[src/rtl/memory_port_arbiter_pkg.sv]
// Shared types and grant policy for the fetch/data memory port arbiter.
package memory_port_arbiter_pkg;

  typedef logic [31:0] regval_t;

  typedef enum logic [1:0] {Idle, Access, Respond} arb_state_t;
  typedef enum logic {OwnerFetch, OwnerData} arb_owner_t;

  localparam int unsigned StreakWidth = 4;
  typedef logic [StreakWidth-1:0] streak_t;

  // Data wins unless the waiting fetch has already been passed over max_streak times.
  function automatic arb_owner_t select_owner(
    input logic    fetch_request,
    input logic    fetch_flush,
    input logic    data_request,
    input streak_t streak,
    input streak_t max_streak
  );
    if (fetch_request && !fetch_flush && (!data_request || streak == max_streak)) begin
      return OwnerFetch;
    end
    return OwnerData;
  endfunction

endpackage

[src/rtl/memory_port_arbiter.sv]
// Arbitrates one non-pipelined memory port between instruction fetch and data accesses,
// with a fetch-starvation streak limit and an access timeout that reports bus_error.
module memory_port_arbiter
  import memory_port_arbiter_pkg::*;
#(
  parameter int unsigned MaxDataStreak = 4,
  parameter int unsigned TimeoutCycles = 255
) (
  input  logic    clock,
  input  logic    reset,
  input  logic    fetch_request,
  input  regval_t fetch_address,
  input  logic    fetch_flush,
  output logic    fetch_done,
  output regval_t fetch_data,
  input  logic    data_request,
  input  logic    data_is_write,
  input  regval_t data_address,
  input  regval_t data_write_value,
  output logic    data_done,
  output regval_t data_read_value,
  output logic    bus_error,
  output regval_t mem_address,
  output logic    mem_read,
  output logic    mem_write,
  output regval_t mem_write_value,
  input  logic    mem_done,
  input  regval_t mem_read_value
);

  localparam streak_t    MaxStreak    = streak_t'(MaxDataStreak);
  localparam logic [7:0] TimeoutLimit = 8'(TimeoutCycles);

  arb_state_t state_q, state_d;
  arb_owner_t owner_q, owner_d, grant_owner;
  streak_t    streak_q, streak_d;
  logic [7:0] timer_q, timer_d, timer_next;
  logic       error_q, error_d, discard_q, discard_d;
  regval_t    rdata_q, rdata_d;
  regval_t    mem_address_q, mem_address_d, mem_write_value_q, mem_write_value_d;
  regval_t    fetch_data_q, fetch_data_d, data_read_value_q, data_read_value_d;
  logic       mem_read_q, mem_read_d, mem_write_q, mem_write_d;
  logic       fetch_done_q, fetch_done_d, data_done_q, data_done_d, bus_error_q, bus_error_d;
  logic       grant_valid, fetch_kept;

  always_comb begin
    grant_valid = (fetch_request && !fetch_flush) || data_request;
    grant_owner = select_owner(fetch_request, fetch_flush, data_request, streak_q, MaxStreak);
    timer_next  = timer_q + 8'd1;
    // A flush arriving in Respond still has to cancel the pulse registered at the end of it.
    fetch_kept  = !(discard_q || fetch_flush);
  end

  always_comb begin
    state_d           = state_q;
    owner_d           = owner_q;
    streak_d          = streak_q;
    timer_d           = timer_q;
    error_d           = error_q;
    discard_d         = discard_q;
    rdata_d           = rdata_q;
    mem_address_d     = mem_address_q;
    mem_read_d        = mem_read_q;
    mem_write_d       = mem_write_q;
    mem_write_value_d = mem_write_value_q;
    fetch_data_d      = fetch_data_q;
    data_read_value_d = data_read_value_q;
    fetch_done_d      = 1'b0;
    data_done_d       = 1'b0;
    bus_error_d       = 1'b0;

    case (state_q)
      Idle: begin
        if (grant_valid) begin
          state_d   = Access;
          owner_d   = grant_owner;
          timer_d   = '0;
          error_d   = 1'b0;
          discard_d = 1'b0;
          rdata_d   = '0;
          if (grant_owner == OwnerFetch) begin
            mem_address_d     = fetch_address;
            mem_read_d        = 1'b1;
            mem_write_d       = 1'b0;
            mem_write_value_d = '0;
            streak_d          = '0;
          end else begin
            mem_address_d     = data_address;
            mem_read_d        = !data_is_write;
            mem_write_d       = data_is_write;
            mem_write_value_d = data_is_write ? data_write_value : '0;
            if (!fetch_request) begin
              streak_d = '0;
            end else if (streak_q != MaxStreak) begin
              streak_d = streak_q + 4'd1;
            end
          end
        end
      end
      Access: begin
        timer_d = timer_next;
        if (owner_q == OwnerFetch && fetch_flush) begin
          discard_d = 1'b1;
        end
        // mem_done takes precedence over a timeout landing in the same cycle.
        if (mem_done) begin
          rdata_d     = mem_write_q ? '0 : mem_read_value;
          mem_read_d  = 1'b0;
          mem_write_d = 1'b0;
          state_d     = Respond;
        end else if (timer_next == TimeoutLimit) begin
          rdata_d     = '0;
          error_d     = 1'b1;
          mem_read_d  = 1'b0;
          mem_write_d = 1'b0;
          state_d     = Respond;
        end
      end
      Respond: begin
        state_d = Idle;
        if (owner_q == OwnerFetch) begin
          if (fetch_kept) begin
            fetch_done_d = 1'b1;
            fetch_data_d = rdata_q;
            bus_error_d  = error_q;
          end
        end else begin
          data_done_d       = 1'b1;
          data_read_value_d = rdata_q;
          bus_error_d       = error_q;
        end
      end
      default: state_d = Idle;
    endcase
  end

  always_ff @(posedge clock) begin
    if (reset) begin
      state_q           <= Idle;
      owner_q           <= OwnerFetch;
      streak_q          <= '0;
      timer_q           <= '0;
      error_q           <= 1'b0;
      discard_q         <= 1'b0;
      rdata_q           <= '0;
      mem_address_q     <= '0;
      mem_read_q        <= 1'b0;
      mem_write_q       <= 1'b0;
      mem_write_value_q <= '0;
      fetch_data_q      <= '0;
      data_read_value_q <= '0;
      fetch_done_q      <= 1'b0;
      data_done_q       <= 1'b0;
      bus_error_q       <= 1'b0;
    end else begin
      state_q           <= state_d;
      owner_q           <= owner_d;
      streak_q          <= streak_d;
      timer_q           <= timer_d;
      error_q           <= error_d;
      discard_q         <= discard_d;
      rdata_q           <= rdata_d;
      mem_address_q     <= mem_address_d;
      mem_read_q        <= mem_read_d;
      mem_write_q       <= mem_write_d;
      mem_write_value_q <= mem_write_value_d;
      fetch_data_q      <= fetch_data_d;
      data_read_value_q <= data_read_value_d;
      fetch_done_q      <= fetch_done_d;
      data_done_q       <= data_done_d;
      bus_error_q       <= bus_error_d;
    end
  end

  assign mem_address     = mem_address_q;
  assign mem_read        = mem_read_q;
  assign mem_write       = mem_write_q;
  assign mem_write_value = mem_write_value_q;
  assign fetch_done      = fetch_done_q;
  assign fetch_data      = fetch_data_q;
  assign data_done       = data_done_q;
  assign data_read_value = data_read_value_q;
  assign bus_error       = bus_error_q;

endmodule

[config.mk]
export PLATFORM = asap7
export DESIGN_NAME = memory_port_arbiter
export DESIGN_NICKNAME = d
export VERILOG_FILES = /design/src/rtl/memory_port_arbiter_pkg.sv /design/src/rtl/memory_port_arbiter.sv
export SDC_FILE = /design/constraint.sdc
export NUM_CORES = 1
export LEC_CHECK = 0
export ABC_AREA = 1
export BUFFER_PORTS_ARGS = -buffer_cell BUFx2_ASAP7_75t_R
export CORE_MARGIN = 0.5
export CORE_UTILIZATION = 46
export CORNER = TC
export DETAILED_ROUTE_END_ITERATION = 12
export PLACE_DENSITY = 0.81
export SYNTH_ARGS = -nofsm -noshare
export SYNTH_HDL_FRONTEND = slang
export SYNTH_SLANG_ARGS = --single-unit
[constraint.sdc]
# times in ps, capacitances in fF
create_clock -name clock -period 570 [get_ports clock]
set_input_delay 85.5 -clock clock [delete_from_list [all_inputs] [get_ports clock]]
set_output_delay 85.5 -clock clock [all_outputs]
set_load 5 [all_outputs]
# == Yosys cells after proc, flatten, opt, wreduce, memory -nomap -nowiden ==
# Cells that the tools add are included.
# word_totals
ff_bits,182
input_bits,135
output_inout_bits,133
word_cells,92
# classes
add_sub_neg,2
bitwise_logic,3
reduce_logical,22
eq_ne,11
muxes,38
# ops
cell,n
32-bit 2-to-1 mux,7
32-bit one-hot mux with 2 select lines,1
1-bit 2-to-1 mux,17
8-bit one-hot mux with 2 select lines,1
4-bit 2-to-1 mux,3
3-bit AND reduction,4
"8-bit by 1-bit adder with 8-bit output, second input constant",1
"8-bit equality test, second input constant",1
8-bit 2-to-1 mux,1
"2-bit inequality test, second input constant",4
1-bit one-hot mux with 2 select lines,4
2-bit AND reduction,4
2-bit 2-to-1 mux,3
"4-bit by 1-bit adder with 4-bit output, second input constant",1
"4-bit by 3-bit equality test with 1-bit output, second input constant",1
"4-bit by 3-bit inequality test with 1-bit output, second input constant",1
2-bit one-hot mux with 2 select lines,1
4-bit AND reduction,1
1-bit logical AND,3
1-bit zero test,3
1-bit logical OR,3
"3-bit by 2-bit inequality test with 1-bit output, second input constant",1
"3-bit inequality test, second input constant",1
1-bit NOT,3
other kinds (6),6

# == Depth between registers and ports, before layout ==
# Gate-level depths: netlist of run 1.
# logic_depth
ltp_word,8
depth_mapped,10
mapped_depth_nobuf,9

# == Worst setup path after synthesis of run 1 ==
# OpenSTA, ideal clock, no wires.
# synth_path
path_kind,input-to-reg
start,input port fetch_flush
end,register mem_write_value_q[22] (netlist: mem_write_value[22])
path_slack_ps,253.9
path_stages,8
path_buffers,2
required_time_ps,549.2
setup_ps,20.8
t_arrival_ps,295.3
cell_sequence,INVx1 > AO21x1 > AND3x1 > INVx1 > OR3x1 > BUFx3 > BUFx3 > OAI22x1
# synth_via
elab_chain_len,6
elab_cells_between_ends,8
cone_classes,mux: 3; reduce/logical: 5
# synth_lines
item,line_no,rtl
start: declaration,memory_port_arbiter.sv:13,"input logic fetch_flush,"
1-bit zero test (*),"memory_port_arbiter_pkg.sv:20, memory_port_arbiter.sv:47",
1-bit logical AND (*),"memory_port_arbiter_pkg.sv:20, memory_port_arbiter.sv:47",
1-bit logical AND,memory_port_arbiter_pkg.sv:20,if (fetch_request && !fetch_flush && (!data_request || streak == max_streak)) begin
1-bit 2-to-1 mux,memory_port_arbiter_pkg.sv:20,
1-bit 2-to-1 mux,memory_port_arbiter_pkg.sv:23,return OwnerData;
32-bit 2-to-1 mux,memory_port_arbiter.sv:81,if (grant_owner == OwnerFetch) begin
end signal: assignment,memory_port_arbiter.sv:166,mem_write_value_q <= mem_write_value_d;
end: declaration,memory_port_arbiter.sv:40,"regval_t mem_address_q, mem_address_d, mem_write_value_q, mem_write_value_d;"
# Every way passes the cells marked *; elsewhere a longest branch is shown, timed or not.
# A chain may end at the register's enable or synchronous reset.

# == Worst setup path after layout of run 1 ==
# layout_path
start,register mem_write_q (netlist: mem_write)
end,output port mem_write
# layout_rtl
item,line_no,rtl
start: declaration,memory_port_arbiter.sv:42,"logic mem_read_q, mem_read_d, mem_write_q, mem_write_d;"
start signal: assignment,memory_port_arbiter.sv:165,mem_write_q <= mem_write_d;
end: declaration,memory_port_arbiter.sv:25,"output logic mem_write,"
# No word-level cell between the ends.

==> flow_metrics.env, run 1 <==
export IMPL_cts_tree="built"
export IMPL_worstPathCellList="INVx1 -> BUFx2"
export IMPL_synth_warnings=1
export IMPL_worst_pin_slew_ps=324
export IMPL_leakagePower_nw=136
export IMPL_numPortBuffers=267
export IMPL_die_w_um=17.0
export IMPL_first_iter_violations=102
export IMPL_path_class="reg -> out"
export IMPL_fmax_mhz=2530
export IMPL_io_pin_count=268
export IMPL_maxCapViolCount=0
export IMPL_routed_wirelength_um=2410
export IMPL_clock_path_buffers=2
export IMPL_start_util_pct=46.3
export IMPL_period_minus_slack_ps=394
export IMPL_final_cell_mix="BUFx2 (267), INVx1 (224), DFFHQNx1 (182)"
export IMPL_end_kind="primary output"
export IMPL_ir_worst_vdd_mv=2.46
export IMPL_slowest_delay_ps=108
export IMPL_violations="slew limit"
export IMPL_finalWeightedCongestion=0.564
export IMPL_dp_hpwl_um=1640
export IMPL_final_common_cell="BUFx2"
export IMPL_route_vias_total=8633
export IMPL_cts_clk_slew_worst_paths_ps=19
export IMPL_status="finished, violations left"
export IMPL_fillers=1340
export IMPL_die_height_um=17.0
export IMPL_final_setup_skew_ps=5.05
export IMPL_row_count=59
export IMPL_vias_per_cell=6.60
export IMPL_cp_slowest_cell="INVx1"
export IMPL_drc=0
export IMPL_path_max_fanout=34
export IMPL_postRouteAntennaNets=0
export IMPL_hold_class="in -> reg"
export IMPL_setup_slack_ps=176
export IMPL_dpl_instance_area_um2=137
export IMPL_nNetsFinal=1312
export IMPL_syn_nets=1076
export IMPL_worstPathArrival_ps=309
export IMPL_whs_ps=21.5
export IMPL_clk_latency_ps=84
export IMPL_timing_final_hold_violations=0
export IMPL_overflow=0
export IMPL_worst_path_buf_inv=2
export IMPL_wl_per_cell_um=1.85
export IMPL_clockRootBuffer="BUFx4"
export IMPL_start_kind="flip-flop"
export IMPL_dieArea_um2=288
export IMPL_htree_levels=4
export IMPL_synth_seq_cells=182
export IMPL_relSlewSlack_pct=-1.35
export IMPL_syn_to_final_growth_pct=22.0
export IMPL_ys_types=29
export IMPL_cts_setup_buffers=0
export IMPL_core_area_um2=254
export IMPL_fin_crit_sh_pct=69.2
export IMPL_regToRegSetupSlack_ps=204
export IMPL_grt_pass1_vias=8083
export IMPL_grt_pass1_wl_um=3810
export IMPL_postCtsResizedCells=0
export IMPL_tns_ps=0
export IMPL_cp_data_required_time_ps=485
export IMPL_clkSinkCount=182
export IMPL_grtUsageTotal_pct=10.1
export IMPL_powerDensity_mw_per_mm2=6360
export IMPL_ctsHoldBuffers=0
export IMPL_synthCells=941
export IMPL_setup_viol=0
export IMPL_avgSynthCellArea_um2=0.125
export IMPL_path_delay_family="buffers and inverters"
export IMPL_finalPower_mw=0.910
export IMPL_grt_max_degree=111
export IMPL_drive_above_1_share_pct=42.8
export IMPL_place_ws_ps=164
export IMPL_yosysSeqAreaShare_pct=45.2
export IMPL_fin_area_um2=143
export IMPL_drtPass1Iterations=3
export IMPL_synth_area_um2=117
export IMPL_numCtsBuffers=17
export IMPL_drv_slew=10
export IMPL_rsz0062_at_grt="false"
export IMPL_diodes=0
[worst register-to-register path: cells and delay by family, from the launching register on]
kind | cells | stage delay, ps
buffers and inverters | 3 | 203
DFF | 1 | 69
AOI/OAI and AO/OA | 1 | 58
and+or+nand+nor | 1 | 22
[per-stage QoR]
step,util [%],std cells
detailed placement,53.8,1276
CTS,56.4,1308
global placement,53.8,1276
finish,56.4,1308
floorplan,-,941
global route,56.4,1308
[where the power goes]
group	switching (mW)	leakage, nW	total, mW	internal (mW)
sequential	0.00884	40.3	0.416	0.407
combinational	0.0943	86.9	0.156	0.0619
clock	0.157	8.43	0.339	0.181
total	0.261	136	0.910	0.650
[flip-flops by register name (all words and copies together) (netlist names)]
| register | cells |
|---|---|
| rdata_q | 32 |
| mem_address | 32 |
| error_q | 1 |
| mem_read | 1 |
| discard_q | 1 |
| data_read_value | 32 |
| timer_q | 8 |
| fetch_data | 32 |
| bus_error | 1 |
| state_q | 2 |
| streak_q | 4 |
| owner_q | 1 |
| fetch_done | 1 |
| mem_write_value | 32 |
| mem_write | 1 |
| data_done | 1 |
[cell families after synthesis]
kind of cell / synth area share, %
AO/OA/AOI/OAI: 27.9
XOR/XNOR: 0.286
buffers and inverters: 12.6
flip-flops: 45.2
AND/OR/NAND/NOR: 14.0
[layout make-up]
| cell class | instances | area [µm²] | area share, % |
|---|---|---|---|
| clock buffers | 21 | 4.56 | 3.19 |
| clock inverters | 11 | 2.01 | 1.41 |
| inverters | 227 | 10.1 | 7.04 |
| multi-input cells | 472 | 49.6 | 34.6 |
| flip-flops and latches | 182 | 53.1 | 37.1 |
| well taps | 118 | 3.44 | 2.40 |
| repair buffers | 277 | 20.5 | 14.3 |
[final timing paths]
path / from / to / cells after the start
worst min register to register: mem_write_value[25]$_SDFFE_PP0P_ / mem_write_value[25]$_SDFFE_PP0P_ / 1
worst min-delay path: data_write_value[21] / mem_write_value[21]$_SDFFE_PP0P_ / 3
worst max-delay path: mem_write$_SDFFE_PP0P_ / mem_write / 2
worst max register to register: state_q[1]$_SDFFE_PP0P_ / data_read_value[3]$_SDFFE_PP0P_ / 5
[metal layers]
metal / vias to the layer above / track usage (%) / routed length, µm
M2: 4462 / 24.5 / 948
M4: 120 / 4.47 / 313
M7: - / 0 / 0
M5: 0 / 2.26 / 70
M1: 3476 / - / -
M6: 0 / 0 / 0
M3: 575 / 18.4 / 1080
[synthesized netlist by cell type (all sizes together)]
cell / instances / area (µm²)
INV: 227 / 10.0
OR3: 35 / 3.06
OR2: 15 / 1.31
NOR2: 12 / 1.11
OAI22: 32 / 4.67
AOI21: 39 / 4.55
OA211: 7 / 0.816
DFFHQN: 182 / 53.1
OA21: 164 / 16.7
AO32: 3 / 0.350
AND2: 8 / 0.758
NAND3: 1 / 0.160
BUF: 60 / 4.74
AND5: 2 / 0.233
AO21: 6 / 0.525
AO22: 33 / 4.33
AND3: 7 / 0.612
OAI21: 7 / 0.816
OR4: 19 / 1.94
NAND2: 77 / 6.79
NOR3: 3 / 0.481
XOR2: 2 / 0.335
(Power assumes the default switching activity.)
==> run 2: changes to the inputs <==
==> constraint.sdc (replaced) <==
# times in ps, capacitances in fF
create_clock -name clock -period 380 [get_ports clock]
set_input_delay 57 -clock clock [delete_from_list [all_inputs] [get_ports clock]]
set_output_delay 57 -clock clock [all_outputs]
set_load 5 [all_outputs]
==> run 2 against run 1 <==
Effect of this change: the flow now finishes without violations; critical endpoint is now rdata_q[8]$_SDFFE_PP0P_; largest power group unchanged; setup slack got worse by 120 ps; sequential cell count unchanged; largest cell class unchanged; first-iteration DRC count increased by 49%; combinational power increased by 57%; final area increased by 2.6%; clock power increased by 55%.
==> flow_metrics.env, run 2 (synthesis gave the netlist of run 1 again) <==
export IMPL_status="complete, no violations"
export IMPL_dp_cells=1283
export IMPL_drtPass1Iterations=4
export IMPL_p_clk_share_pct=37.7
export IMPL_cp_data_required_time_ps=446
export IMPL_final_common_cell="BUFx2"
export IMPL_ir_worst_vdd_mv=3.50
export IMPL_final_setup_skew_ps=5.28
export IMPL_powerDensity_mw_per_mm2=9480
export IMPL_leakagePower_nw=141
export IMPL_die_w_um=17.0
export IMPL_relSlewSlack_pct=30.7
export IMPL_dieArea_um2=288
export IMPL_syn_to_final_growth_pct=25.2
export IMPL_clk_latency_ps=85
export IMPL_p_switching_mw=0.391
export IMPL_wirelength_m2_um=944
export IMPL_timing_final_hold_violations=0
export IMPL_clkSinkCount=182
export IMPL_numPortBuffers=267
export IMPL_finalWeightedCongestion=0.552
export IMPL_fin_area_um2=147
export IMPL_final_cell_mix="BUFx2 (299), INVx1 (224), DFFHQNx1 (182)"
export IMPL_row_count=59
export IMPL_finalPower_mw=1.39
export IMPL_whs_ps=2.57
export IMPL_comb_power_share_pct=17.6
export IMPL_first_iter_violations=152
export IMPL_diodes=0
export IMPL_clock_path_buffers=2
export IMPL_grt_pass1_wl_um=3900
export IMPL_grt_util_m3_pct=19.9
export IMPL_rsz0062_at_grt="false"
export IMPL_setup_slack_ps=53.3
export IMPL_m4_usage_pct=4.39
export IMPL_fin_crit_sh_pct=86.0
export IMPL_maxCapViolCount=0
export IMPL_setup_viol=0
export IMPL_wl_per_cell_um=1.83
export IMPL_worst_pin_slew_ps=222
export IMPL_cts_tree="built"
export IMPL_p_sw_share_pct=28.1
export IMPL_numCtsBuffers=17
export IMPL_route_vias_total=8846
export IMPL_place_ws_ps=63.2
export IMPL_core_area_um2=254
export IMPL_routed_wirelength_um=2470
export IMPL_dp_hpwl_um=1680
export IMPL_tns_ps=0
export IMPL_start_util_pct=46.3
export IMPL_nNetsFinal=1352
export IMPL_wl_m4_um=313
export IMPL_worstPathArrival_ps=393
export IMPL_power_frac_seq_pct=44.8
export IMPL_drv_slew=0
export IMPL_final_cells=1348
export IMPL_clockRootBuffer="BUFx4"
export IMPL_start_kind="flip-flop"
export IMPL_die_height_um=17.0
export IMPL_grtUsageTotal_pct=10.4
export IMPL_drive_above_1_share_pct=44.6
export IMPL_io_pin_count=268
export IMPL_cts_clk_slew_worst_paths_ps=17
export IMPL_dpl_instance_area_um2=138
export IMPL_hold_class="in -> reg"
export IMPL_wl_m3_um=1140
export IMPL_htree_levels=4
export IMPL_overflow=0
export IMPL_busiest_layer="M2"
export IMPL_grt_pass1_vias=8402
export IMPL_p_int_mw=1.00
export IMPL_grt_max_degree=111
export IMPL_end_kind="flip-flop"
export IMPL_fin_util_pct=57.9
export IMPL_drc=0
export IMPL_postRouteAntennaNets=0
export IMPL_period_minus_slack_ps=327
export IMPL_path_class="reg -> reg"
export IMPL_path_max_fanout=35
export IMPL_grt_util_m2_pct=24.0
export IMPL_vias_per_cell=6.56
export IMPL_fmax_mhz=3060
run 2: layout make-up:
class | count | area, µm²
repair buffers | 317 | 24.1
clock inverters | 11 | 1.78
flip-flops and latches | 182 | 53.1
well taps | 118 | 3.44
inverters | 227 | 10.1
fillers | 1328 | 107
clock buffers | 21 | 4.88
multi-input cells | 472 | 49.6
run 2: metal layers:
layer	vias up	share of wire, %
M1	3556	-
M2	4556	38
M3	602	46
M4	132	13
M5	0	3.1
M6	0	0
M7	-	0
run 2: power groups by stage:
stage	sequential, mW	combinational [mW]	clock (mW)
after detailed placement	0.645	0.237	0
final	0.624	0.245	0.525
after floorplan	0.643	0.177	0
after global placement	0.645	0.236	0
after global routing	0.624	0.255	0.546
after CTS	0.624	0.244	0.530
run 2: critical path, stage by stage (launching register included):
cell and delay [ps]:
DFFHQNx1 80, NOR2x2 28, AND2x4 28, NAND2x2 13, XOR2x1 28, OAI21x1 19
AOI21x1 20, BUFx6f 42, NAND2x1 19, AOI21x1 15
run 2: timing repair:
item / 4_1_cts / 5_1_grt
setup buffers: 0 / 0
gates resized for setup: 0 / 0
hold buffers: 32 / 0
hold endpoints to repair: 32 / 0
run 2: path summary, 6_finish.rpt:
| path | from | to | slack [ps] | depth (start not counted) |
|---|---|---|---|---|
| max | timer_q[1]$_SDFFE_PP0P_ | rdata_q[8]$_SDFFE_PP0P_ | 53 | 9 |
| max reg2reg | timer_q[1]$_SDFFE_PP0P_ | rdata_q[8]$_SDFFE_PP0P_ | 53 | 9 |
| min reg2reg | mem_write_value[0]$_SDFFE_PP0P_ | mem_write_value[0]$_SDFFE_PP0P_ | 53 | 1 |
| min | mem_done | state_q[0]$_SDFFE_PP0P_ | 3 | 3 |
==> run 3: changes to the inputs <==
--- a/config.mk
+++ b/config.mk
@@ -10,6 +10,7 @@
 export CORE_MARGIN = 0.5
 export CORE_UTILIZATION = 46
 export CORNER = TC
+export CTS_CLUSTER_SIZE = 30
 export DETAILED_ROUTE_END_ITERATION = 12
 export PLACE_DENSITY = 0.81
 export SYNTH_ARGS = -nofsm -noshare
==> constraint.sdc (replaced) <==
# times in ps, capacitances in fF
create_clock -name clock -period 380 [get_ports clock]
set_input_delay 76 -clock clock [delete_from_list [all_inputs] [get_ports clock]]
set_output_delay 76 -clock clock [all_outputs]
set_load 5 [all_outputs]
==> run 3 against run 2 <==
Effect of this change: power down 1.6%; count of clock-buffer cells in the layout decreased by 1; die area unchanged; setup slack gained 4.1 ps; sequential share of layout area up 0.73 points; sequential cell count is the same; critical endpoint is now rdata_q[22]$_SDFFE_PP0P_.
==> flow_metrics.env, run 3 (synthesis gave the netlist of run 1 again) <==
export IMPL_clockRootBuffer="BUFx4"
export IMPL_ctsHoldBuffers=0
export IMPL_tns_ps=0
export IMPL_wl_m3_um=1060
export IMPL_die_height_um=17.0
export IMPL_timing_final_hold_violations=0
export IMPL_core_area_um2=254
export IMPL_grtUsageTotal_pct=10.0
export IMPL_route_vias_total=8710
export IMPL_path_max_fanout=35
export IMPL_grt_max_degree=111
export IMPL_finalPower_mw=1.37
export IMPL_postRouteAntennaNets=0
export IMPL_final_cell_mix="BUFx2 (267), INVx1 (224), DFFHQNx1 (182)"
export IMPL_start_kind="flip-flop"
export IMPL_start_util_pct=46.3
export IMPL_wl_per_cell_um=1.82
export IMPL_row_count=59
export IMPL_diodes=0
export IMPL_drc=0
export IMPL_first_iter_violations=141
export IMPL_fmax_mhz=3100
export IMPL_overflow=0
export IMPL_finalWeightedCongestion=0.555
export IMPL_wl_m4_um=312
export IMPL_powerDensity_mw_per_mm2=9510
export IMPL_hold_class="in -> reg"
export IMPL_maxCapViolCount=0
export IMPL_numCtsBuffers=17
export IMPL_routed_wirelength_um=2390
export IMPL_final_setup_skew_ps=6.09
export IMPL_worst_pin_slew_ps=219
export IMPL_clkSinkCount=182
export IMPL_end_kind="flip-flop"
export IMPL_fin_crit_sh_pct=84.9
export IMPL_fin_area_um2=144
export IMPL_leakagePower_nw=137
export IMPL_cp_data_required_time_ps=445
export IMPL_postCtsResizedCells=0
export IMPL_wirelength_m2_um=928
export IMPL_rsz0062_at_grt="false"
export IMPL_cts_tree="built"
export IMPL_path_class="reg -> reg"
export IMPL_final_common_cell="BUFx2"
export IMPL_period_minus_slack_ps=323
export IMPL_grt_pass1_wl_um=3770
export IMPL_dp_hpwl_um=1660
export IMPL_clk_latency_ps=85
export IMPL_ir_worst_vdd_mv=4.08
export IMPL_cts_clk_slew_worst_paths_ps=22
export IMPL_cts_setup_buffers=0
export IMPL_clock_path_buffers=2
export IMPL_grt_pass1_vias=8170
export IMPL_syn_to_final_growth_pct=22.7
export IMPL_regToRegSetupSlack_ps=57
export IMPL_worstPathArrival_ps=388
export IMPL_drv_slew=0
export IMPL_nNetsFinal=1319
export IMPL_setup_viol=0
export IMPL_htree_levels=4
export IMPL_numPortBuffers=267
export IMPL_die_w_um=17.0
export IMPL_status="complete, no violations"
export IMPL_dpl_instance_area_um2=137
export IMPL_drive_above_1_share_pct=43.1
export IMPL_relSlewSlack_pct=31.5
export IMPL_drtPass1Iterations=3
export IMPL_io_pin_count=268
export IMPL_dieArea_um2=288
export IMPL_vias_per_cell=6.62
run 3: cell types whose count changed in the layout (fill, tap and decap cells not counted), moves of 2 or more:
cell	previous run	this run
INVx3	5	1
BUFx24	4	2
INVx5	0	5
BUFx6f	5	3
INVx6	3	1
BUFx2	299	267
BUFx3	11	13
run 3: worst max-delay path: stages (launching register included):
cell,delay [ps]
DFFHQNx1,81
NOR2x2,28
AND2x4,29
NAND2x2,14
XOR2x1,28
OAI21x1,19
AOI21x1,20
BUFx6f,43
NAND2x1,19
AOI21x1,14
run 3: through the flow:
step / std cells / util [%] / hold slack, ps / setup slack [ps]
2_1_floorplan: 941 / - / 51.3 / 72.8
3_3_place_gp: 1283 / 54.2 / 52.8 / 51.4
3_5_place_dp: 1283 / 54.2 / 52.7 / 46.6
4_1_cts: 1315 / 56.8 / 9.90 / 60.6
5_1_grt: 1315 / 56.8 / 6.88 / 45.6
6_report: 1315 / 56.8 / 9.71 / 57.4
run 3: worst paths after layout:
check	from	end	cells past startpoint
max	timer_q[1]$_SDFFE_PP0P_	rdata_q[22]$_SDFFE_PP0P_	9
min	data_write_value[20]	mem_write_value[20]$_SDFFE_PP0P_	3
max reg2reg	timer_q[1]$_SDFFE_PP0P_	rdata_q[22]$_SDFFE_PP0P_	9
min reg2reg	mem_write_value[26]$_SDFFE_PP0P_	mem_write_value[26]$_SDFFE_PP0P_	1
run 3: metal layers:
| metal | up-vias | global-route usage, % | part of all wire, % |
|---|---|---|---|
| M7 | - | 0 | 0 |
| M6 | 0 | 0 | 0 |
| M5 | 2 | 2.72 | 3.5 |
| M4 | 134 | 4.15 | 13 |
| M3 | 597 | 18.8 | 44 |
| M2 | 4487 | 23.6 | 39 |
| M1 | 3490 | - | - |
run 3: area by class of cell:
class,instances,area (µm²)
Fill cell,1316,110
Sequential cell,182,53.1
Multi-Input combinational cell,472,49.6
Timing Repair Buffer,284,21.2
Inverter,227,10.1
Clock buffer,20,4.36
Tap cell,118,3.44
Clock inverter,12,2.26
run 3: where the power goes:
group / switching, mW / internal (mW) / leakage (nW)
combinational: 0.142 / 0.0943 / 88.3
sequential: 0.0133 / 0.610 / 40.3
clock: 0.246 / 0.265 / 8.51
total: 0.401 / 0.969 / 137
